The PDK used here is ASAP7 with modified .lib files: the timing, capacitance and power values were changed, while the .lef, .gds and wire RC files are unchanged. All results below are for the modified .lib, and differ from what the original PDK gives.

<file path="src/rtl/clint_responder_if.sv">
// Memory-bus bundle between the core and the CLINT responder.
// rd_en/wr_en/byte_en request with a busy handshake; DATA_SIZE is 32 or 64.
interface clint_responder_if #(
    parameter int DATA_SIZE = 32
);
    logic [15:0]            addr;
    logic [DATA_SIZE-1:0]   wr_data;
    logic [DATA_SIZE-1:0]   rd_data;
    logic                   rd_en;
    logic                   wr_en;
    logic [DATA_SIZE/8-1:0] byte_en;
    logic                   busy;

    modport master (output addr, wr_data, rd_en, wr_en, byte_en, input rd_data, busy);
    modport slave  (input addr, wr_data, rd_en, wr_en, byte_en, output rd_data, busy);
endinterface

</file>
<file path="src/rtl/clint_responder.sv">
// Core-local interruptor responder: msip/ssip bits, free-running mtime, mtimecmp.
// Define CLINT_SSIP_EN to implement the ssip register at 0x0004.
module clint_responder #(
    parameter int DATA_SIZE             = 32,
    parameter int CLOCK_CYCLES_PER_TICK = 1
) (
    input  logic                    clock,
    input  logic                    reset,
    clint_responder_if.slave        bus,
    output logic                    msip,
    output logic                    ssip,
    output logic [63:0]             mtime,
    output logic [63:0]             mtimecmp
);
    localparam int BE_W = DATA_SIZE / 8;
    localparam int PW   = (CLOCK_CYCLES_PER_TICK > 1) ? $clog2(CLOCK_CYCLES_PER_TICK) : 1;

    // Addresses are decoded as 64-bit word indices (addr[15:3]).
    localparam logic [12:0] WORD_SIP  = 13'h0000;
    localparam logic [12:0] WORD_CMP  = 13'h0800;
    localparam logic [12:0] WORD_TIME = 13'h17FF;

    typedef enum logic [1:0] {IDLE, BUSY, ACK} state_t;

    state_t               state, state_next;
    logic                 req, load, busy_c;
    logic [12:0]          lat_word;
    logic [DATA_SIZE-1:0] lat_data;
    logic [BE_W-1:0]      lat_be;
    logic                 lat_wr;
    logic [DATA_SIZE-1:0] rd_q, rd_value;
    logic [63:0]          wdata_w, read_w;
    logic [7:0]           bmask_w;
    logic                 sel_sip, sel_cmp, sel_time, do_wr, mtime_wr, tick;
    logic [PW-1:0]        prescaler;

    assign req         = bus.rd_en | bus.wr_en;
    assign bus.busy    = busy_c;
    assign bus.rd_data = rd_q;

    // NOTE: every always_comb output gets a default first so no path leaves it unassigned (no latch).
    always_comb begin
        state_next = state;
        busy_c     = 1'b0;
        load       = 1'b0;
        case (state)
            IDLE: begin
                busy_c = req;
                if (req) begin
                    load       = 1'b1;
                    state_next = BUSY;
                end
            end
            BUSY:    begin busy_c = 1'b1; state_next = ACK; end
            ACK:     if (!req) state_next = IDLE;
            default: state_next = IDLE;
        endcase
    end

    // NOTE: sequential state uses non-blocking assignments so all registers sample pre-edge values.
    always_ff @(posedge clock or negedge reset) begin
        if (!reset) begin
            state    <= IDLE;
            lat_word <= '0;
            lat_data <= '0;
            lat_be   <= '0;
            lat_wr   <= 1'b0;
        end else begin
            state <= state_next;
            if (load) begin
                lat_word <= bus.addr[15:3];
                lat_data <= bus.wr_data;
                lat_be   <= bus.byte_en;
                lat_wr   <= bus.wr_en;
            end
        end
    end

    // Steer the bus word into a 64-bit register view with a per-byte mask.
    if (DATA_SIZE == 64) begin : g_bus64
        assign wdata_w  = lat_data;
        assign bmask_w  = lat_be;
        assign rd_value = read_w;
    end else begin : g_bus32
        logic lat_hi;
        always_ff @(posedge clock or negedge reset) begin
            if (!reset)    lat_hi <= 1'b0;
            else if (load) lat_hi <= bus.addr[2];
        end
        assign wdata_w  = {lat_data, lat_data};
        assign bmask_w  = lat_hi ? {lat_be, 4'b0000} : {4'b0000, lat_be};
        assign rd_value = lat_hi ? read_w[63:32] : read_w[31:0];
    end

    assign sel_sip  = (lat_word == WORD_SIP);
    assign sel_cmp  = (lat_word == WORD_CMP);
    assign sel_time = (lat_word == WORD_TIME);
    assign do_wr    = (state == BUSY) && lat_wr;
    assign mtime_wr = do_wr && sel_time && (|bmask_w);

    always_comb begin
        read_w = '0;
        if (sel_sip)       read_w = {31'b0, ssip, 31'b0, msip};
        else if (sel_cmp)  read_w = mtimecmp;
        else if (sel_time) read_w = mtime;
    end

    function automatic logic [63:0] merge(input logic [63:0] old, input logic [63:0] d,
                                          input logic [7:0] m);
        logic [63:0] r;
        for (int i = 0; i < 8; i++) r[8*i +: 8] = m[i] ? d[8*i +: 8] : old[8*i +: 8];
        return r;
    endfunction

    assign tick = (prescaler == PW'(CLOCK_CYCLES_PER_TICK - 1));

    always_ff @(posedge clock or negedge reset) begin
        if (!reset) begin
            rd_q      <= '0;
            msip      <= 1'b0;
            mtime     <= '0;
            mtimecmp  <= '1;
            prescaler <= '0;
        end else begin
            prescaler <= tick ? '0 : prescaler + 1'b1;
            if (state == BUSY) rd_q <= lat_wr ? '0 : rd_value;
            if (do_wr && sel_sip && bmask_w[0]) msip <= wdata_w[0];
            if (do_wr && sel_cmp) mtimecmp <= merge(mtimecmp, wdata_w, bmask_w);
            // A software write to mtime suppresses that cycle's increment.
            if (mtime_wr)  mtime <= merge(mtime, wdata_w, bmask_w);
            else if (tick) mtime <= mtime + 64'd1;
        end
    end

`ifdef CLINT_SSIP_EN
    always_ff @(posedge clock or negedge reset) begin
        if (!reset)                              ssip <= 1'b0;
        else if (do_wr && sel_sip && bmask_w[4]) ssip <= wdata_w[32];
    end
`else
    assign ssip = 1'b0;
`endif
endmodule

</file>
<file path="src/flat_wrapper.sv">
// flat-port wrapper written by rule: the top's interface ports become plain ports
module clint_responder_flat 
#(
    parameter int DATA_SIZE             = 32,
    parameter int CLOCK_CYCLES_PER_TICK = 1
)
  (clock, reset, msip, ssip, mtime, mtimecmp, bus_addr, bus_wr_data, bus_rd_en, bus_wr_en, bus_byte_en, bus_rd_data, bus_busy);
  clint_responder_if #(.DATA_SIZE(DATA_SIZE)) bus_i ();
  input  logic clock;
  input  logic reset;
  output logic msip;
  output logic ssip;
  output logic [63:0] mtime;
  output logic [63:0] mtimecmp;
  input wire logic [$bits(bus_i.addr)-1:0] bus_addr;
  input wire logic [$bits(bus_i.wr_data)-1:0] bus_wr_data;
  input wire logic [$bits(bus_i.rd_en)-1:0] bus_rd_en;
  input wire logic [$bits(bus_i.wr_en)-1:0] bus_wr_en;
  input wire logic [$bits(bus_i.byte_en)-1:0] bus_byte_en;
  output wire logic [$bits(bus_i.rd_data)-1:0] bus_rd_data;
  output wire logic [$bits(bus_i.busy)-1:0] bus_busy;
  assign bus_i.addr = bus_addr;
  assign bus_i.wr_data = bus_wr_data;
  assign bus_i.rd_en = bus_rd_en;
  assign bus_i.wr_en = bus_wr_en;
  assign bus_i.byte_en = bus_byte_en;
  assign bus_rd_data = bus_i.rd_data;
  assign bus_busy = bus_i.busy;
  clint_responder #(.DATA_SIZE(DATA_SIZE), .CLOCK_CYCLES_PER_TICK(CLOCK_CYCLES_PER_TICK)) u_core (.clock(clock), .reset(reset), .bus(bus_i), .msip(msip), .ssip(ssip), .mtime(mtime), .mtimecmp(mtimecmp));
endmodule
</file>
<file path="config.mk">
export PLATFORM = asap7
export DESIGN_NAME = clint_responder_flat
export DESIGN_NICKNAME = d
export VERILOG_FILES = /design/src/rtl/clint_responder_if.sv /design/src/rtl/clint_responder.sv /design/src/flat_wrapper.sv
export SDC_FILE = /design/constraint.sdc
export NUM_CORES = 1
export LEC_CHECK = 0
export BUFFER_PORTS_ARGS = -buffer_cell BUFx2_ASAP7_75t_R
export CAP_MARGIN = 20
export CORE_UTILIZATION = 53
export CORNER = WC
export CTS_CLUSTER_DIAMETER = 40
export DETAILED_ROUTE_END_ITERATION = 12
export PLACE_DENSITY = 0.79
export SYNTH_ARGS = -nofsm -noshare
export SYNTH_HDL_FRONTEND = slang
export SYNTH_SLANG_ARGS = --single-unit
export WC_NLDM_LIB_FILES = /design/modified/asap7sc7p5t_AO_RVT_SS_nldm_211120.lib /design/modified/asap7sc7p5t_INVBUF_RVT_SS_nldm_220122.lib /design/modified/asap7sc7p5t_OA_RVT_SS_nldm_211120.lib /design/modified/asap7sc7p5t_SIMPLE_RVT_SS_nldm_211120.lib /design/modified/asap7sc7p5t_SEQ_RVT_SS_nldm_220123.lib
</file>
<file path="constraint.sdc">
# times in ps, capacitances in fF
create_clock -name clock -period 550 [get_ports clock]
set_clock_uncertainty 20 [all_clocks]
set_input_delay 27.5 -clock clock [delete_from_list [all_inputs] [get_ports clock]]
set_output_delay 27.5 -clock clock [all_outputs]
set_load 5 [all_outputs]
</file>
<file path="asap7_excerpts/config.mk">
# Excerpt of asap7/config.mk
# The design's config.mk overrides what is set with ?=.
export DONT_USE_CELLS          = *x1p*_ASAP7* *xp*_ASAP7*
export DONT_USE_CELLS          += SDF* ICG*
export MIN_ROUTING_LAYER       ?= M2
export MIN_CLK_ROUTING_LAYER   ?= M4
export MAX_ROUTING_LAYER       ?= M7
</file>
<file path="asap7_excerpts/tech.lef">
# Excerpt of asap7/lef/asap7_tech_1x_201209.lef
LAYER M1
  TYPE ROUTING ;
  DIRECTION VERTICAL ;
  PITCH 0.036 ;
  WIDTH 0.018 ;
END M1
LAYER M2
  TYPE ROUTING ;
  DIRECTION HORIZONTAL ;
  WIDTH 0.018 ;
  PITCH 0.045 0.036 ;
END M2
LAYER M3
  TYPE ROUTING ;
  DIRECTION VERTICAL ;
  PITCH 0.036 ;
  WIDTH 0.018 ;
END M3
LAYER M4
  TYPE ROUTING ;
  DIRECTION HORIZONTAL ;
  PITCH 0.048 ;
  WIDTH 0.024 ;
END M4
LAYER M5
  TYPE ROUTING ;
  DIRECTION VERTICAL ;
  PITCH 0.048 ;
  WIDTH 0.024 ;
END M5
LAYER M6
  TYPE ROUTING ;
  DIRECTION HORIZONTAL ;
  PITCH 0.064 ;
  WIDTH 0.032 ;
END M6
LAYER M7
  TYPE ROUTING ;
  DIRECTION VERTICAL ;
  PITCH 0.064 ;
  WIDTH 0.032 ;
  TYPE ROUTING ;
  DIRECTION VERTICAL ;
END M7
# Excerpt of asap7/lef/asap7sc7p5t_28_R_1x_220121a.lef
SITE asap7sc7p5t
  CLASS CORE ;
  SIZE 0.054 BY 0.270 ;
END asap7sc7p5t
</file>
<file path="asap7_excerpts/setRC.tcl">
# Excerpt of asap7/setRC.tcl
# Resistance in kohm and capacitance in fF, per um of wire. Final timing uses extracted values instead.
set_layer_rc -layer M2 -resistance 4.62311E-02 -capacitance 1.84542E-01
set_layer_rc -layer M3 -resistance 3.63251E-02 -capacitance 1.53955E-01
set_layer_rc -layer M4 -resistance 2.03083E-02 -capacitance 1.89434E-01
set_layer_rc -layer M5 -resistance 1.93005E-02 -capacitance 1.71593E-01
set_layer_rc -layer M6 -resistance 1.18619E-02 -capacitance 1.76146E-01
set_layer_rc -layer M7 -resistance 1.25311E-02 -capacitance 1.47030E-01
set_wire_rc -signal -resistance 3.23151E-02 -capacitance 1.73323E-01
set_wire_rc -clock -resistance 5.13971E-02 -capacitance 1.44549E-01
</file>
<file path="asap7_excerpts/modified/cells.lib">
/* modified .lib: these are not the original PDK's values */
/* An excerpt, not the whole library; the values are the modified ones that the flow read. It holds,
   for a selection of cell families, the type with the most instances after synthesis of the first
   run. Some cells of the worst setup path after synthesis of the first run are included. Some of
   that path's arcs have their delay table, with only the index points near the path's slews and
   loads. Further tables are examples, with their first few index points only. Units and nominal
   conditions, the same in each file, are given once. Everything else is left out. */
/* /design/modified/asap7sc7p5t_AO_RVT_SS_nldm_211120.lib (modified) */
library (asap7sc7p5t_AO_RVT_SS_nldm_211120) {
  delay_model : table_lookup;
  capacitive_load_unit (1,ff);
  leakage_power_unit : "1pW";
  time_unit : "1ps";
  voltage_unit : "1V";
  nom_voltage : 0.63;
  lu_table_template (delay_template_7x7_x1) {
    variable_1 : input_net_transition;
    variable_2 : total_output_net_capacitance;
  }
  power_lut_template (power_template_7x7_x1) {
    variable_1 : input_transition_time;
    variable_2 : total_output_net_capacitance;
  }
  cell (AO21x1_ASAP7_75t_R) {
    area : 0.08748;
    leakage_power () {
      value : 2042.33;
    }
    pin (Y) {
      direction : output;
      function : "(A1 * A2) + (B)";
      internal_power () {
        related_pin : "B";
        when : "(!A1 * !A2)";
        rise_power (power_template_7x7_x1) {
          index_1 ("5, 10");
          index_2 ("0.72, 1.44");
          values ( \
            "0.0718336, 0.0741901", \
            "0.0697529, 0.0722005" \
          );
        }
      }
    }
    pin (A1) {
      direction : input;
      capacitance : 0.421895;
    }
    pin (A2) {
      direction : input;
      capacitance : 0.433167;
    }
    pin (B) {
      direction : input;
      capacitance : 0.433896;
    }
  }
  cell (AOI21x1_ASAP7_75t_R) {
    area : 0.11664;
    pin (Y) {
      direction : output;
      function : "(!A1 * !B) + (!A2 * !B)";
      timing () {
        related_pin : "A2";
        timing_sense : negative_unate;
        timing_type : combinational;
        cell_rise (delay_template_7x7_x1) {
          index_1 ("10, 20");
          index_2 ("0.36, 0.72");
          values ( \
            "11.8214, 13.8161", \
            "13.9604, 15.9988" \
          );
        }
      }
    }
    pin (A1) {
      direction : input;
      capacitance : 0.844149;
    }
    pin (A2) {
      direction : input;
      capacitance : 0.725989;
    }
    pin (B) {
      direction : input;
      capacitance : 0.874407;
    }
  }
}
/* /design/modified/asap7sc7p5t_INVBUF_RVT_SS_nldm_220122.lib (modified) */
library (asap7sc7p5t_INVBUF_RVT_SS_nldm_211120) {
  lu_table_template (delay_template_7x7_x1) {
    variable_1 : input_net_transition;
    variable_2 : total_output_net_capacitance;
  }
  cell (BUFx2_ASAP7_75t_R) {
    area : 0.0729;
    leakage_power () {
      value : 3639.79;
    }
    pin (Y) {
      direction : output;
      function : "A";
      timing () {
        related_pin : "A";
        timing_sense : positive_unate;
        timing_type : combinational;
        cell_fall (delay_template_7x7_x1) {
          index_1 ("10, 20, 40, 80");
          index_2 ("1.44, 2.88, 5.76, 11.52");
          values ( \
            "34.3304, 39.75, 49.0057, 65.9431", \
            "38.5613, 44.0002, 53.2434, 70.2108", \
            "46.7874, 52.2352, 61.4417, 78.2331", \
            "59.7707, 65.5797, 75.1404, 92.2" \
          );
        }
      }
    }
    pin (A) {
      direction : input;
      capacitance : 0.44572;
    }
  }
  cell (INVx1_ASAP7_75t_R) {
    area : 0.04374;
    leakage_power () {
      value : 926.377;
    }
    pin (Y) {
      direction : output;
      function : "!A";
      timing () {
        related_pin : "A";
        timing_sense : negative_unate;
        timing_type : combinational;
        cell_rise (delay_template_7x7_x1) {
          index_1 ("5, 10, 20");
          index_2 ("0.72, 1.44");
          values ( \
            "6.45842, 9.50515", \
            "7.60858, 10.6763", \
            "9.8865, 13.0187" \
          );
        }
      }
    }
    pin (A) {
      direction : input;
      capacitance : 0.665581;
    }
  }
}
/* /design/modified/asap7sc7p5t_OA_RVT_SS_nldm_211120.lib (modified) */
library (asap7sc7p5t_OA_RVT_SS_nldm_211120) {
  lu_table_template (delay_template_7x7_x1) {
    variable_1 : input_net_transition;
    variable_2 : total_output_net_capacitance;
  }
  cell (OA21x2_ASAP7_75t_R) {
    area : 0.10206;
    leakage_power () {
      value : 3968.13;
    }
    pin (Y) {
      direction : output;
      function : "(A1 * B) + (A2 * B)";
      timing () {
        related_pin : "A1";
        timing_sense : positive_unate;
        timing_type : combinational;
        cell_rise (delay_template_7x7_x1) {
          index_1 ("5, 10, 20");
          index_2 ("1.44, 2.88, 5.76");
          values ( \
            "37.1427, 44.2794, 56.7357", \
            "39.0259, 46.1725, 58.6329", \
            "43.2723, 50.3847, 62.8546" \
          );
        }
      }
    }
    pin (A1) {
      direction : input;
      capacitance : 0.559175;
    }
    pin (A2) {
      direction : input;
      capacitance : 0.591787;
    }
    pin (B) {
      direction : input;
      capacitance : 0.579453;
    }
  }
}
/* /design/modified/asap7sc7p5t_SIMPLE_RVT_SS_nldm_211120.lib (modified) */
library (asap7sc7p5t_SIMPLE_RVT_SS_nldm_211120) {
  lu_table_template (delay_template_7x7_x1) {
    variable_1 : input_net_transition;
    variable_2 : total_output_net_capacitance;
  }
  power_lut_template (power_template_7x7_x1) {
    variable_1 : input_transition_time;
    variable_2 : total_output_net_capacitance;
  }
  cell (AND2x2_ASAP7_75t_R) {
    area : 0.08748;
    leakage_power () {
      value : 4516.92;
    }
    pin (Y) {
      direction : output;
      function : "(A * B)";
    }
    pin (A) {
      direction : input;
      capacitance : 0.483296;
    }
    pin (B) {
      direction : input;
      capacitance : 0.529619;
    }
  }
  cell (AND4x1_ASAP7_75t_R) {
    area : 0.10206;
    pin (Y) {
      direction : output;
      function : "(A * B * C * D)";
      timing () {
        related_pin : "B";
        timing_sense : positive_unate;
        timing_type : combinational;
        cell_fall (delay_template_7x7_x1) {
          index_1 ("20, 40, 80");
          index_2 ("0.72, 1.44");
          values ( \
            "28.1523, 32.3556", \
            "34.6701, 38.9664", \
            "43.4359, 47.9189" \
          );
        }
      }
    }
    pin (A) {
      direction : input;
      capacitance : 0.597306;
    }
    pin (B) {
      direction : input;
      capacitance : 0.551816;
    }
    pin (C) {
      direction : input;
      capacitance : 0.547894;
    }
    pin (D) {
      direction : input;
      capacitance : 0.568599;
    }
  }
  cell (NAND2x1_ASAP7_75t_R) {
    area : 0.08748;
    leakage_power () {
      value : 2233.58;
    }
    pin (Y) {
      direction : output;
      function : "(!A) + (!B)";
      timing () {
        related_pin : "A";
        timing_sense : negative_unate;
        timing_type : combinational;
        cell_rise (delay_template_7x7_x1) {
          index_1 ("5, 10, 20");
          index_2 ("0.72, 1.44");
          values ( \
            "17.3606, 22.8654", \
            "19.2676, 24.8196", \
            "23.3705, 28.8889" \
          );
        }
      }
    }
    pin (A) {
      direction : input;
      capacitance : 0.786164;
    }
    pin (B) {
      direction : input;
      capacitance : 0.785777;
    }
  }
  cell (NOR2x1_ASAP7_75t_R) {
    area : 0.08748;
    leakage_power () {
      value : 1974.69;
    }
    pin (Y) {
      direction : output;
      function : "(!A * !B)";
      timing () {
        related_pin : "A";
        timing_sense : negative_unate;
        timing_type : combinational;
        cell_rise (delay_template_7x7_x1) {
          index_1 ("5, 10, 20");
          index_2 ("0.72, 1.44, 2.88");
          values ( \
            "12.1319, 16.1775, 24.1803", \
            "13.5518, 17.6274, 25.6632", \
            "16.0099, 20.116, 28.2006" \
          );
        }
      }
      internal_power () {
        related_pin : "B";
        rise_power (power_template_7x7_x1) {
          index_1 ("5, 10");
          index_2 ("0.72, 1.44, 2.88");
          values ( \
            "0.168319, 0.170769, 0.172114", \
            "0.163806, 0.166745, 0.169203" \
          );
        }
      }
    }
    pin (A) {
      direction : input;
      capacitance : 0.770968;
    }
    pin (B) {
      direction : input;
      capacitance : 0.783636;
    }
  }
  cell (OR4x1_ASAP7_75t_R) {
    area : 0.10206;
    leakage_power () {
      value : 1229.21;
    }
    pin (Y) {
      direction : output;
      function : "(A) + (B) + (C) + (D)";
      timing () {
        related_pin : "D";
        timing_sense : positive_unate;
        timing_type : combinational;
        cell_fall (delay_template_7x7_x1) {
          index_1 ("10, 20");
          index_2 ("1.44, 2.88");
          values ( \
            "45.5961, 52.7658", \
            "46.8763, 54.0438" \
          );
        }
      }
    }
    pin (A) {
      direction : input;
      capacitance : 0.542908;
    }
    pin (B) {
      direction : input;
      capacitance : 0.499682;
    }
    pin (C) {
      direction : input;
      capacitance : 0.495736;
    }
    pin (D) {
      direction : input;
      capacitance : 0.514447;
    }
  }
  cell (TIEHIx1_ASAP7_75t_R) {
    area : 0.04374;
    leakage_power () {
      value : 1.81692;
    }
    pin (H) {
      direction : output;
      function : "1";
    }
  }
}
/* /design/modified/asap7sc7p5t_SEQ_RVT_SS_nldm_220123.lib (modified) */
library (asap7sc7p5t_SEQ_RVT_SS_nldm_220123) {
  lu_table_template (delay_template_7x7) {
    variable_1 : input_net_transition;
    variable_2 : total_output_net_capacitance;
  }
  power_lut_template (passive_power_template_7x1) {
    variable_1 : input_transition_time;
  }
  cell (DFFASRHQNx1_ASAP7_75t_R) {
    area : 0.37908;
    leakage_power () {
      value : 6166.76;
    }
    pin (QN) {
      direction : output;
      function : "IQN";
      timing () {
        related_pin : "CLK";
        timing_sense : non_unate;
        timing_type : rising_edge;
        cell_fall (delay_template_7x7) {
          index_1 ("5, 10");
          index_2 ("1.44, 2.88, 5.76");
          values ( \
            "87.0074, 100.777, 120.711", \
            "88.8051, 102.578, 122.497" \
          );
        }
      }
    }
    pin (CLK) {
      direction : input;
      capacitance : 0.412283;
      internal_power () {
        when : "(!D * !RESETN * !SETN * !QN)";
        rise_power (passive_power_template_7x1) {
          index_1 ("5, 10");
          values ( \
            "0.18255, 0.181199" \
          );
        }
      }
    }
    pin (D) {
      direction : input;
      capacitance : 0.50142;
    }
    pin (RESETN) {
      direction : input;
      capacitance : 0.668824;
    }
    pin (SETN) {
      direction : input;
      capacitance : 0.975089;
    }
    ff (IQN,IQNN) {
      clear : "!SETN";
      clocked_on : "CLK";
      next_state : "!D";
      preset : "!RESETN";
    }
  }
}
</file>
The following results are with the modified .lib, not the original.
* Yosys cells after proc, flatten, opt, wreduce, memory -nomap -nowiden
Cells that the tools add are included.
Storage, ports and cells: output and inout port bits 163, register bits after elaboration 215, word-level logic and storage cells 92, bits of input ports 56
Cells by class: reductions and logical operators 26, equality and inequality tests 15, bitwise gates (word level) 1, $add $sub $neg 2, multiplexer cells 23
Operator list (count):
- $mux 64 | 5
- $mux 8 | 9
- $add 64x1->64 const B | 1
- $mux 32 | 2
- $reduce_and 2->1 | 17
- $ne 2x1->1 const B | 10
- $eq 13x12->1 const B | 1
- $eq 13x13->1 const B | 1
- $logic_not 13->1 | 1
- $reduce_or 8->1 | 1
- $logic_and 1x1->1 | 6
- $pmux 2 s3 | 1
- $mux 2 | 2
- $mux 1 | 3
- $eq 2x1->1 const B | 1
- $eq 2x2->1 const B | 1
- $logic_not 2->1 | 1
- $ne 2x2->1 const B | 1
- $pmux 1 s2 | 1
- $add 1x1->1 const B | 1
- $or 1x1->1 | 1

* Depth between registers and ports, before layout
Gate-level depths: netlist of the first run.
word-level depth 6, gate-level depth with buffers 9, gate-level depth less buffers 6

* Worst setup path before layout of the first run
Ideal clock, no wire load.
path kind register to register, start reg u_core.lat_be[0], end reg u_core.mtime[9], arrival time 482.6 ps, slack 12.1 ps, period minus slack after synthesis 537.9 ps, setup time 35.3 ps, data required time 494.7 ps, cell stages (with the launch flop) 10, buffers on the path 4, path through DFFASRHQNx1 -> AND4x1 -> OR4x1 -> OR3x1 -> BUFx2 -> BUFx2 -> BUFx2 -> BUFx2 -> AO21x1 -> AOI21x1
Between the ends: word-level cells in the longest chain between the ends 5, elaborated cells between the ends (all ways) 7, those cells by class 2 x eq/ne; 2 x mux; 3 x reduce/logical
Ends and longest elaborated chain:
- start: declaration | line clint_responder.sv:29 | logic [BE_W-1:0] lat_be;
- start signal: assignment | line clint_responder.sv:73 | lat_be <= bus.byte_en;
- $mux 8 (*) | line clint_responder.sv:91 | assign bmask_w = lat_hi ? {lat_be, 4'b0000} : {4'b0000, lat_be};
- $reduce_or 8->1 (*) | line clint_responder.sv:99 | assign mtime_wr = do_wr && sel_time && (|bmask_w);
- $logic_and 1x1->1 (*) | line clint_responder.sv:99
- $ne 2x1->1 (no source line)
- $reduce_and 2->1 (no source line)
- end signal: assignment | line clint_responder.sv:130 | if (mtime_wr) mtime <= merge(mtime, wdata_w, bmask_w);
- end signal: assignment | line clint_responder.sv:131 | else if (tick) mtime <= mtime + 64'd1;
- end: declaration | line clint_responder.sv:12 | output logic [63:0] mtime,
Every way passes the cells marked *; elsewhere a longest branch is shown, timed or not. A chain may end at the register's enable or synchronous reset.

* Worst setup path after layout of the first run
start reg u_core.lat_word[12], end reg u_core.mtimecmp[14]
Between the ends: word-level cells in the longest chain between the ends 3
Ends and longest elaborated chain:
- start: declaration | line clint_responder.sv:27 | logic [12:0] lat_word;
- start signal: assignment | line clint_responder.sv:71 | lat_word <= bus.addr[15:3];
- $eq 13x12->1 | line clint_responder.sv:96 | assign sel_cmp = (lat_word == WORD_CMP);
- $logic_and 1x1->1 | line clint_responder.sv:128 | if (do_wr && sel_cmp) mtimecmp <= merge(mtimecmp, wdata_w, bmask_w);
- $reduce_and 2->1 (no source line)
- end signal: assignment | line clint_responder.sv:128
- end: declaration | line clint_responder.sv:13 | output logic [63:0] mtimecmp
No other way between the ends.

* The excerpt's cells in the synthesized netlist of the first run
Instances and area:
- DFFASRHQNx1 | count 214, total area 81.123 um^2
- AO21x1 | count 206, total area 18.021 um^2
- INVx1 | count 192, total area 8.398 um^2
- BUFx2 | count 170, total area 12.393 um^2
- NOR2x1 | count 151, total area 13.209 um^2
- OA21x2 | count 100, total area 10.206 um^2
- NAND2x1 | count 98, total area 8.573 um^2
- OR4x1 | count 41, total area 4.184 um^2
- AND2x2 | count 23, total area 2.012 um^2
- AOI21x1 | count 18, total area 2.100 um^2
- AND4x1 | count 7, total area 0.714 um^2
- TIEHIx1 | count 1, total area 0.044 um^2
- types not in the excerpt (22) | count 192, total area 22.657 um^2
- total | count 1413, total area 183.635 um^2

* Cell delays on the worst setup path before layout of the first run
Ideal clock, no wire load.
Start of the path: path kind register to register, clock arrival at the launching flip-flop 0.0 ps
Arcs:
- DFFASRHQNx1 | pins CLK -> QN, edges rise -> fall, input transition 0.0 ps, load 3.37 fF, cell delay 102.4 ps, output arrival 102.4 ps
- AND4x1 | pins B -> Y, edges fall -> fall, input transition 62.8 ps, load 0.51 fF, cell delay 38.4 ps, output arrival 140.8 ps
- OR4x1 | pins D -> Y, edges fall -> fall, input transition 12.8 ps, load 1.45 fF, cell delay 46.0 ps, output arrival 186.8 ps
- OR3x1 | pins C -> Y, edges fall -> fall, input transition 21.7 ps, load 0.45 fF, cell delay 31.6 ps, output arrival 218.4 ps
- BUFx2 | pins A -> Y, edges fall -> fall, input transition 11.5 ps, load 3.83 fF, cell delay 43.4 ps, output arrival 261.8 ps
- BUFx2 | pins A -> Y, edges fall -> fall, input transition 30.8 ps, load 5.76 fF, cell delay 57.7 ps, output arrival 319.5 ps
- BUFx2 | pins A -> Y, edges fall -> fall, input transition 41.7 ps, load 3.98 fF, cell delay 56.3 ps, output arrival 375.8 ps
- BUFx2 | pins A -> Y, edges fall -> fall, input transition 32.1 ps, load 5.98 fF, cell delay 58.9 ps, output arrival 434.7 ps
- AO21x1 | pins A1 -> Y, edges fall -> fall, input transition 42.9 ps, load 0.72 fF, cell delay 34.5 ps, output arrival 469.2 ps
- AOI21x1 | pins A2 -> Y, edges fall -> rise, input transition 13.6 ps, load 0.50 fF, cell delay 13.4 ps, output arrival 482.6 ps
At the end point: arrival time 482.6 ps, data required time 494.7 ps, slack 12.1 ps

The following results are with the modified .lib, not the original.
==> flow_metrics.env, run 1 <==
export IMPL_min_period_ps=524.7
export IMPL_grt_use_total_pct=13.37
export IMPL_path_cells="AND4x1 > AND4x1 > AND3x1 > BUFx3 > AND2x2 > OA21x2"
export IMPL_synth_comb_area_leader="compound AO/OA/AOI/OAI gates"
export IMPL_hold_class="in -> reg"
export IMPL_start_util_pct=53.84
export IMPL_seqPwrFrac_pct=36.1
export IMPL_drv_slew=0
export IMPL_cts_buffer_depth=3
export IMPL_synth_simple_gate_area_share_pct=19.50
export IMPL_comb_power_share_pct=38.0
export IMPL_switching_power_uw=406.5
export IMPL_h_tree_depth=1
export IMPL_cts_root_buf="BUFx4"
export IMPL_synth_compound_area_share_pct=24.51
export IMPL_syn2layout_area_growth_pct=25.91
export IMPL_syn_avg_cell_area_um2=0.1300
export IMPL_fin_cells=2167
export IMPL_die_h_um=20.61
export IMPL_grt_overflow_total=0
export IMPL_finalHoldViolCount=0
export IMPL_drv_cap=0
export IMPL_tritoncts="done"
export IMPL_syn_area_um2=183.6
export IMPL_io_buffers=215
export IMPL_gp_congestion=0.6048
export IMPL_leakage_uw=4.562
export IMPL_finalSetupViolCount=0
export IMPL_synth_cells=1413
export IMPL_crit_top_cell="AND4x1"
export IMPL_via_per_inst=7.252
export IMPL_post_route_period_util_pct=95.39
export IMPL_final_common_cell="BUFx2"
export IMPL_timing_critical_path_required_ps=665
export IMPL_max_slew_margin_rel_pct=28.02
export IMPL_slowest_delay_ps=100
export IMPL_synth_distinct_cells=34
export IMPL_dp_hpwl_um=3327
export IMPL_final_util_pct=67.80
export IMPL_power_share_switching_pct=44.02
export IMPL_grt_max_degree=62
export IMPL_io_pins=219
export IMPL_status="finished, final reports clean"
export IMPL_rsz0062_at_grt="no"
export IMPL_n_antenna_cell=0
export IMPL_synth_xor_area_share_pct=0
export IMPL_powerDensity_mw_per_mm2=3994
export IMPL_vias=15720
export IMPL_start_kind="flip-flop"
export IMPL_core_area_um2=341.1
export IMPL_postRouteAntennaNets=0
export IMPL_cp_arrival_ps=639
export IMPL_grt_pass1_vias=14270
export IMPL_clkTransAtPathRegs_ps=27
export IMPL_grt_pass1_wl_um=7467
export IMPL_cts_buffers=29
export IMPL_rows=68
export IMPL_synthAdderAreaFrac_pct=0
export IMPL_ys_seq_area_share_pct=44.18
export IMPL_async_reset_ff_share_pct=100.0
export IMPL_dr_pass1_iters=4
export IMPL_clock_latency_ps=170
export IMPL_dieArea_um2=424.9
export IMPL_worstMarginPinSlew_ps=230.3
export IMPL_p_clk_share_pct=25.8
export IMPL_final_cell_mix="BUFx2 (488), DFFASRHQNx1 (214), TIEHIx1 (214)"
export IMPL_worst_path_max_fanout=14
export IMPL_synth_warnings=1
export IMPL_setup_tns_ps=0
export IMPL_dieWidth_um=20.61
export IMPL_dp_cells=1853
export IMPL_ys_ff_latch=214
export IMPL_endpoint_kind="flip-flop"
export IMPL_cts_sinks=214
export IMPL_path_class="reg -> reg"
export IMPL_crit_path_top_delay_cell="DFFASRHQNx1"
export IMPL_max_freq_mhz=1906
export IMPL_p_int_uw=512.4
export IMPL_layout_nets=2068
export IMPL_drcViolationCount=0
export IMPL_finalWirelength_um=4788
export IMPL_fillers=1703
export IMPL_ys_flop_type="DFFASRHQNx1"
export IMPL_drt_initial_drc_count=342
export IMPL_worst_ir_drop_vdd_mv=2.399
export IMPL_drive_above_1_share_pct=38.45
export IMPL_routedWlPerCell_um=2.210
## cell usage after synthesis (10+ instances only)
| cell type | instances | share of area, % |
|---|---|---|
| OR2x2 | 25 | 1.2 |
| AO32x1 | 20 | 1.3 |
| AO21x1 | 206 | 9.8 |
| INVx1 | 192 | 4.6 |
| OA21x2 | 100 | 5.6 |
| DFFASRHQNx1 | 214 | 44 |
| NOR2x1 | 151 | 7.2 |
| OR5x1 | 11 | 0.70 |
| AOI21x1 | 18 | 1.1 |
| NAND2x1 | 98 | 4.7 |
| BUFx2 | 170 | 6.7 |
| OR3x1 | 29 | 1.4 |
| AOI221x1 | 10 | 1.1 |
| OA211x2 | 42 | 2.7 |
| OR4x1 | 41 | 2.3 |
| AND2x2 | 23 | 1.1 |
## kinds of logic after synthesis
group / after synthesis
other: 2
AO/OA/AOI/OAI: 433
flip-flops: 214
AND/OR/NAND/NOR: 394
buffers and inverters: 370
## sequential cells by signal, indices dropped and copies added (netlist names)
name and count:
u_core.state 2, u_core.lat_data 32, u_core.msip 1, u_core.lat_word 13, u_core.g_bus32.lat_hi 1, u_core.mtimecmp 64, u_core.mtime 64, u_core.lat_be 4
u_core.bus.rd_data 32, u_core.lat_wr 1
## power by group through the flow
stage	clock [uW]	combinational, uW	sequential, uW
after floorplan	0	272	323
after global placement	0	283	336
after detailed placement	0	288	337
after CTS	237	342	332
after global routing	251	369	337
final	239	351	334
## per-layer routing
layer / up-vias / global-route usage [%] / share of wire (%) / wire [um]
M1: 5618 / - / - / -
M2: 8446 / 31.32 / 32 / 1517
M3: 1494 / 28.35 / 51 / 2440
M4: 158 / 3.196 / 15 / 711
M5: 0 / 2.221 / 2.5 / 118
M6: 0 / 0 / 0 / 0
M7: - / 0 / 0 / 0
## path summary, 6_finish.rpt
check	startpoint	end	slack, ps	depth (start not counted)
max	u_core.lat_word[12]	u_core.mtimecmp[14]	25	6
min	bus_rd_en	u_core.state[1]	12	6
max reg2reg	u_core.lat_word[12]	u_core.mtimecmp[14]	25	6
min reg2reg	u_core.mtime[3]	u_core.mtime[3]	62	1
max in group asynchronous	reset	u_core.mtimecmp[35]	259	8
min in group asynchronous	reset	u_core.lat_data[24]	25	7
## worst max-delay path: cells and delay by family (launching register included)
family,cells,cell delay (ps)
AO/OA/AOI/OAI,1,64
flip-flops,1,100
AND/OR/NAND/NOR,4,248
buffers and inverters,1,52
## stage by stage
step	total power [uW]	instance area [um2]	worst slack [ps]	hold WS, ps
5_1_grt	957.1	231.2	17.00	4.719
6_report	923.5	231.2	25.35	12.14
4_1_cts	911.7	231.2	30.69	4.568
3_5_place_dp	624.5	205.1	37.17	43.37
2_1_floorplan	595.0	193.0	12.12	-34.06
3_3_place_gp	619.3	205.1	46.77	42.99
## final cells by class
type / instances / area, um2 / share of cell area (%)
Inverter: 192 / 8.413 / 3.638
Clock inverter: 1 / 0.07290 / 0.03153
Sequential cell: 214 / 81.12 / 35.08
Tap cell: 136 / 3.966 / 1.715
Timing Repair Buffer: 533 / 40.72 / 17.61
Multi-Input combinational cell: 827 / 80.82 / 34.95
Clock buffer: 49 / 6.707 / 2.901
Tie cell: 215 / 9.404 / 4.067
## what timing repair did
item,CTS,global route
hold buffers,263,1
endpoints found under the hold margin,266,1
setup buffers,0,0
(Power assumes the default switching activity.)
==> run 2, diff against run 1 <==
Settings changed: CORE_MARGIN set to 1.2.
The following results are with the modified .lib, not the original.
==> run 2 against run 1 <==
Compared with the run above:
- clock power up 4%
- clock-buffer cell count unchanged
- flip-flop and latch count unchanged
==> flow_metrics.env, run 2 (same netlist as run 1, synthesis figures left out) <==
export IMPL_h_tree_depth=1
export IMPL_core_area_um2=340.1
export IMPL_slowest_delay_ps=96
export IMPL_leakage_uw=4.571
export IMPL_reg2reg_depth=6
export IMPL_cp_arrival_ps=655
export IMPL_timing_critical_path_required_ps=672
export IMPL_worst_ir_drop_vdd_mv=2.700
export IMPL_drv_cap=0
export IMPL_postRouteAntennaNets=0
export IMPL_min_period_ps=533.7
export IMPL_max_slew_margin_rel_pct=21.94
export IMPL_post_route_period_util_pct=97.04
export IMPL_grt_overflow_total=0
export IMPL_worst_path_max_fanout=24
export IMPL_dp_slack_ps=28.31
export IMPL_cts_sinks=214
export IMPL_setup_tns_ps=0
export IMPL_drt_initial_drc_count=400
export IMPL_cts_root_buf="BUFx4"
export IMPL_start_util_pct=54.00
export IMPL_grt_pass1_wl_um=7407
export IMPL_rsz0062_at_grt="no"
export IMPL_crit_path_top_delay_cell="DFFASRHQNx1"
export IMPL_dp_hpwl_um=3331
export IMPL_fin_ws_ps=16.26
export IMPL_dr_pass1_iters=4
export IMPL_crit_top_cell="AND4x1"
export IMPL_final_common_cell="BUFx2"
export IMPL_io_pins=219
export IMPL_drcViolationCount=0
export IMPL_powerDensity_mw_per_mm2=4041
export IMPL_clock_latency_ps=177
export IMPL_finalWirelength_um=4853
export IMPL_worstReg2RegStart="u_core.lat_word[1]"
export IMPL_cts_hold_buffers=264
export IMPL_dieWidth_um=21.01
export IMPL_syn2layout_area_growth_pct=26.07
export IMPL_start_kind="flip-flop"
export IMPL_io_buffers=215
export IMPL_finalSetupViolCount=0
export IMPL_final_cell_mix="BUFx2 (492), DFFASRHQNx1 (214), TIEHIx1 (214)"
export IMPL_postCtsSetupRepairBufs=0
export IMPL_via_per_inst=7.192
export IMPL_drv_slew=0
export IMPL_path_class="reg -> reg"
export IMPL_routedWlPerCell_um=2.238
export IMPL_gp_congestion=0.5943
export IMPL_dieArea_um2=441.6
export IMPL_vias=15590
export IMPL_grt_max_degree=75
export IMPL_fin_hold_ws_ps=13.11
export IMPL_reg_largest_list="u_core.mtime (64), u_core.mtimecmp (64)"
export IMPL_finalHoldViolCount=0
export IMPL_cts_buffers=30
export IMPL_min_path_cells=7
export IMPL_die_h_um=21.01
export IMPL_n_antenna_cell=0
export IMPL_path_cells="AND4x1 > AND4x1 > AND3x1 > BUFx6f > AND2x2 > OA21x2"
export IMPL_dp_cells=1852
export IMPL_layout_nets=2070
export IMPL_clkTransAtPathRegs_ps=27
export IMPL_endpoint_kind="flip-flop"
export IMPL_worstMarginPinSlew_ps=249.8
export IMPL_min_to="u_core.lat_data[17]"
export IMPL_final_util_pct=68.08
export IMPL_r2r_slack_ps=16
export IMPL_drive_above_1_share_pct=38.48
export IMPL_grt_use_total_pct=12.97
export IMPL_tritoncts="done"
export IMPL_grt_pass1_vias=14240
export IMPL_fin_cells=2168
export IMPL_status="finished, final reports clean"
export IMPL_cts_buffer_depth=3
export IMPL_hold_start="bus_wr_data[17]"
export IMPL_rows=68
export IMPL_max_freq_mhz=1874
export IMPL_hold_class="in -> reg"
export IMPL_rr_endpoint="u_core.mtimecmp[14]"
==> run 2: metrics by stage <==
step | power [uW] | instance area [um2]
after global placement | 620.3 | 204.9
after CTS | 922.0 | 231.4
after global routing | 969.5 | 231.5
after floorplan | 595.0 | 193.0
final | 935.5 | 231.5
after detailed placement | 625.8 | 204.9
==> run 2: power by group <==
group / switching, uW / internal (uW)
clock network: 127 / 122
registers: 63.1 / 269
logic: 219 / 131
total: 409 / 522
==> run 2: worst max path at each step <==
stage / start / to / slack, ps
floorplan: u_core.lat_be[0] / u_core.mtime[9] / 12
global placement: u_core.lat_word[12] / u_core.mtimecmp[15] / 36
detailed placement: u_core.lat_word[7] / u_core.mtimecmp[14] / 28
CTS: u_core.lat_word[7] / u_core.mtimecmp[14] / 19
global route: u_core.lat_word[7] / u_core.mtimecmp[14] / 2
finish: u_core.lat_word[1] / u_core.mtimecmp[14] / 16
==> run 2: per-layer routing <==
metal | vias up | wire length (um) | track usage [%]
M3 | 1381 | 2420 | 27.39
M2 | 8384 | 1539 | 29.69
M6 | 0 | 0 | 0
M7 | - | 0 | 0
M4 | 205 | 731 | 3.490
M1 | 5621 | - | -
M5 | 2 | 162 | 2.663
==> run 2: cell type report <==
type / count / area, um2
Fill cell: 1695 / 108.6
Sequential cell: 214 / 81.12
Multi-Input combinational cell: 827 / 80.82
Timing Repair Buffer: 534 / 40.66
Tie cell: 215 / 9.404
Inverter: 192 / 8.413
Clock buffer: 49 / 7.057
Tap cell: 136 / 3.966
Clock inverter: 1 / 0.05832
==> run 2: worst max-delay path: cells and delay by family (launching register included) <==
| kind | cells | cell delay (ps) |
|---|---|---|
| flops | 1 | 96 |
| compound gates | 1 | 63 |
| simple gates | 4 | 255 |
| buf+inv | 1 | 56 |
==> run 3, diff against run 2 <==
Settings changed: CORE_UTILIZATION 53 to 50, PLACE_DENSITY 0.79 to 0.76.
The following results are with the modified .lib, not the original.
==> run 3 against run 2 <==
Compared with the run above:
- first-iteration DRC count increased by 5.5%
- register-to-register slack worse by 2 ps
- sequential power hardly changed
- design area shrank 0.18%
- fmax is 0.30% lower
- flip-flop and latch count unchanged
- global-route usage shrank 0.34 points
- largest cell class unchanged
- critical path depth is the same
- non-clock buffer count down 7
- combinational power hardly changed
==> flow_metrics.env, run 3 (same netlist as run 1, synthesis figures left out) <==
export IMPL_io_buffers=215
export IMPL_min_period_ps=535.3
export IMPL_core_area_um2=361.3
export IMPL_final_common_cell="BUFx2"
export IMPL_rows=70
export IMPL_timing_critical_path_required_ps=671
export IMPL_rsz0062_at_grt="no"
export IMPL_start_kind="flip-flop"
export IMPL_drv_slew=0
export IMPL_tritoncts="done"
export IMPL_reg_largest_list="u_core.mtime (64), u_core.mtimecmp (64)"
export IMPL_dr_pass1_iters=4
export IMPL_drcViolationCount=0
export IMPL_via_per_inst=7.160
export IMPL_leakage_uw=4.545
export IMPL_wl_m3_um=2386
export IMPL_h_tree_depth=1
export IMPL_io_pins=219
export IMPL_drive_above_1_share_pct=38.33
export IMPL_dp_cells=1851
export IMPL_finalWirelength_um=4938
export IMPL_dieWidth_um=21.56
export IMPL_cts_root_buf="BUFx4"
export IMPL_worst_path_max_fanout=21
export IMPL_cts_buffers=30
export IMPL_hold_class="in -> async"
export IMPL_m4_length_um=704
export IMPL_post_route_period_util_pct=97.33
export IMPL_drv_cap=0
export IMPL_cp_arrival_ps=656
export IMPL_clock_latency_ps=175
export IMPL_r2r_slack_ps=15
export IMPL_postRouteAntennaNets=0
export IMPL_postCtsSetupRepairBufs=0
export IMPL_die_h_um=21.56
export IMPL_syn2layout_area_growth_pct=25.84
export IMPL_routed_top_layer="M5"
export IMPL_finalHoldViolCount=0
export IMPL_worst_ir_drop_vdd_mv=3.196
export IMPL_dp_hpwl_um=3420
export IMPL_start_util_pct=50.83
export IMPL_dieArea_um2=465.0
export IMPL_gp_congestion=0.5797
export IMPL_grt_max_degree=79
export IMPL_vias=15520
export IMPL_finalSetupViolCount=0
export IMPL_grt_use_total_pct=12.63
export IMPL_endpoint_kind="flip-flop"
export IMPL_drt_initial_drc_count=422
export IMPL_grt_pass1_vias=14140
export IMPL_routedWlPerCell_um=2.279
export IMPL_cts_buffer_depth=3
export IMPL_grt_pass1_wl_um=7571
export IMPL_max_slew_margin_rel_pct=27.01
export IMPL_reg2reg_depth=6
export IMPL_status="finished, final reports clean"
export IMPL_max_freq_mhz=1868
export IMPL_fin_cells=2167
export IMPL_setup_tns_ps=0
export IMPL_clkTransAtPathRegs_ps=27
export IMPL_path_class="reg -> reg"
export IMPL_fin_hold_ws_ps=10.53
export IMPL_final_util_pct=63.96
export IMPL_layout_nets=2063
export IMPL_n_antenna_cell=0
export IMPL_grt_overflow_total=0
export IMPL_wl_m2_um=1696
export IMPL_cts_sinks=214
export IMPL_powerDensity_mw_per_mm2=4022
export IMPL_final_cell_mix="BUFx2 (485), DFFASRHQNx1 (214), TIEHIx1 (214)"
export IMPL_worstMarginPinSlew_ps=233.6
## run 3: cell types whose count changed in the layout (fill, tap and decap cells not counted), sizes merged
cell / delta
INV: +5
BUF: -10
## run 3: repair_timing
item,CTS,global route
setup endpoints to repair,0,2
hold endpoints to repair,267,0
hold buffers,264,0
## run 3: layout make-up
class,instances,area (um2)
Clock buffer,46,6.605
Clock inverter,6,0.3791
Fill cell,1816,130.2
Inverter,192,8.413
Multi-Input combinational cell,827,80.88
Sequential cell,214,81.12
Tap cell,140,4.082
Tie cell,215,9.404
Timing Repair Buffer,527,40.20
## run 3: critical path, cell delays in order (launching register included)
cell and delay, ps:
DFFASRHQNx1 99, AND4x1 61, AND4x1 58, AND3x1 57, BUFx6f 53, AND2x2 79
OA21x2 60
## run 3: per-layer routing
metal	GRT usage [%]	vias up
M1	-	5609
M7	0	-
M6	0	0
M5	2.472	0
M3	25.76	1267
M4	3.244	163
M2	30.26	8476
## run 3: final timing paths
kind / start / end
min in group clock: bus_wr_data[0] / u_core.lat_data[0]
worst max register to register: u_core.lat_word[4] / u_core.mtimecmp[20]
worst min register to register: u_core.mtime[3] / u_core.mtime[3]
worst min-delay path: reset / u_core.bus.rd_data[21]
worst max-delay path: u_core.lat_word[4] / u_core.mtimecmp[20]
max in group asynchronous: reset / u_core.mtimecmp[8]
## run 3: metrics by stage
stage | worst slack [ps] | area (um2) | total power, uW
2_1_floorplan | 12.12 | 193.0 | 595.0
3_3_place_gp | 38.07 | 204.7 | 619.4
3_5_place_dp | 32.95 | 204.7 | 624.2
4_1_cts | 23.26 | 231.0 | 918.5
5_1_grt | 4.185 | 231.1 | 966.5
6_report | 14.68 | 231.1 | 929.5
## run 3: where the power goes
part           switching, uW  internal [uW]
combinational            217            130
clock                    129            115
sequential              65.0            269
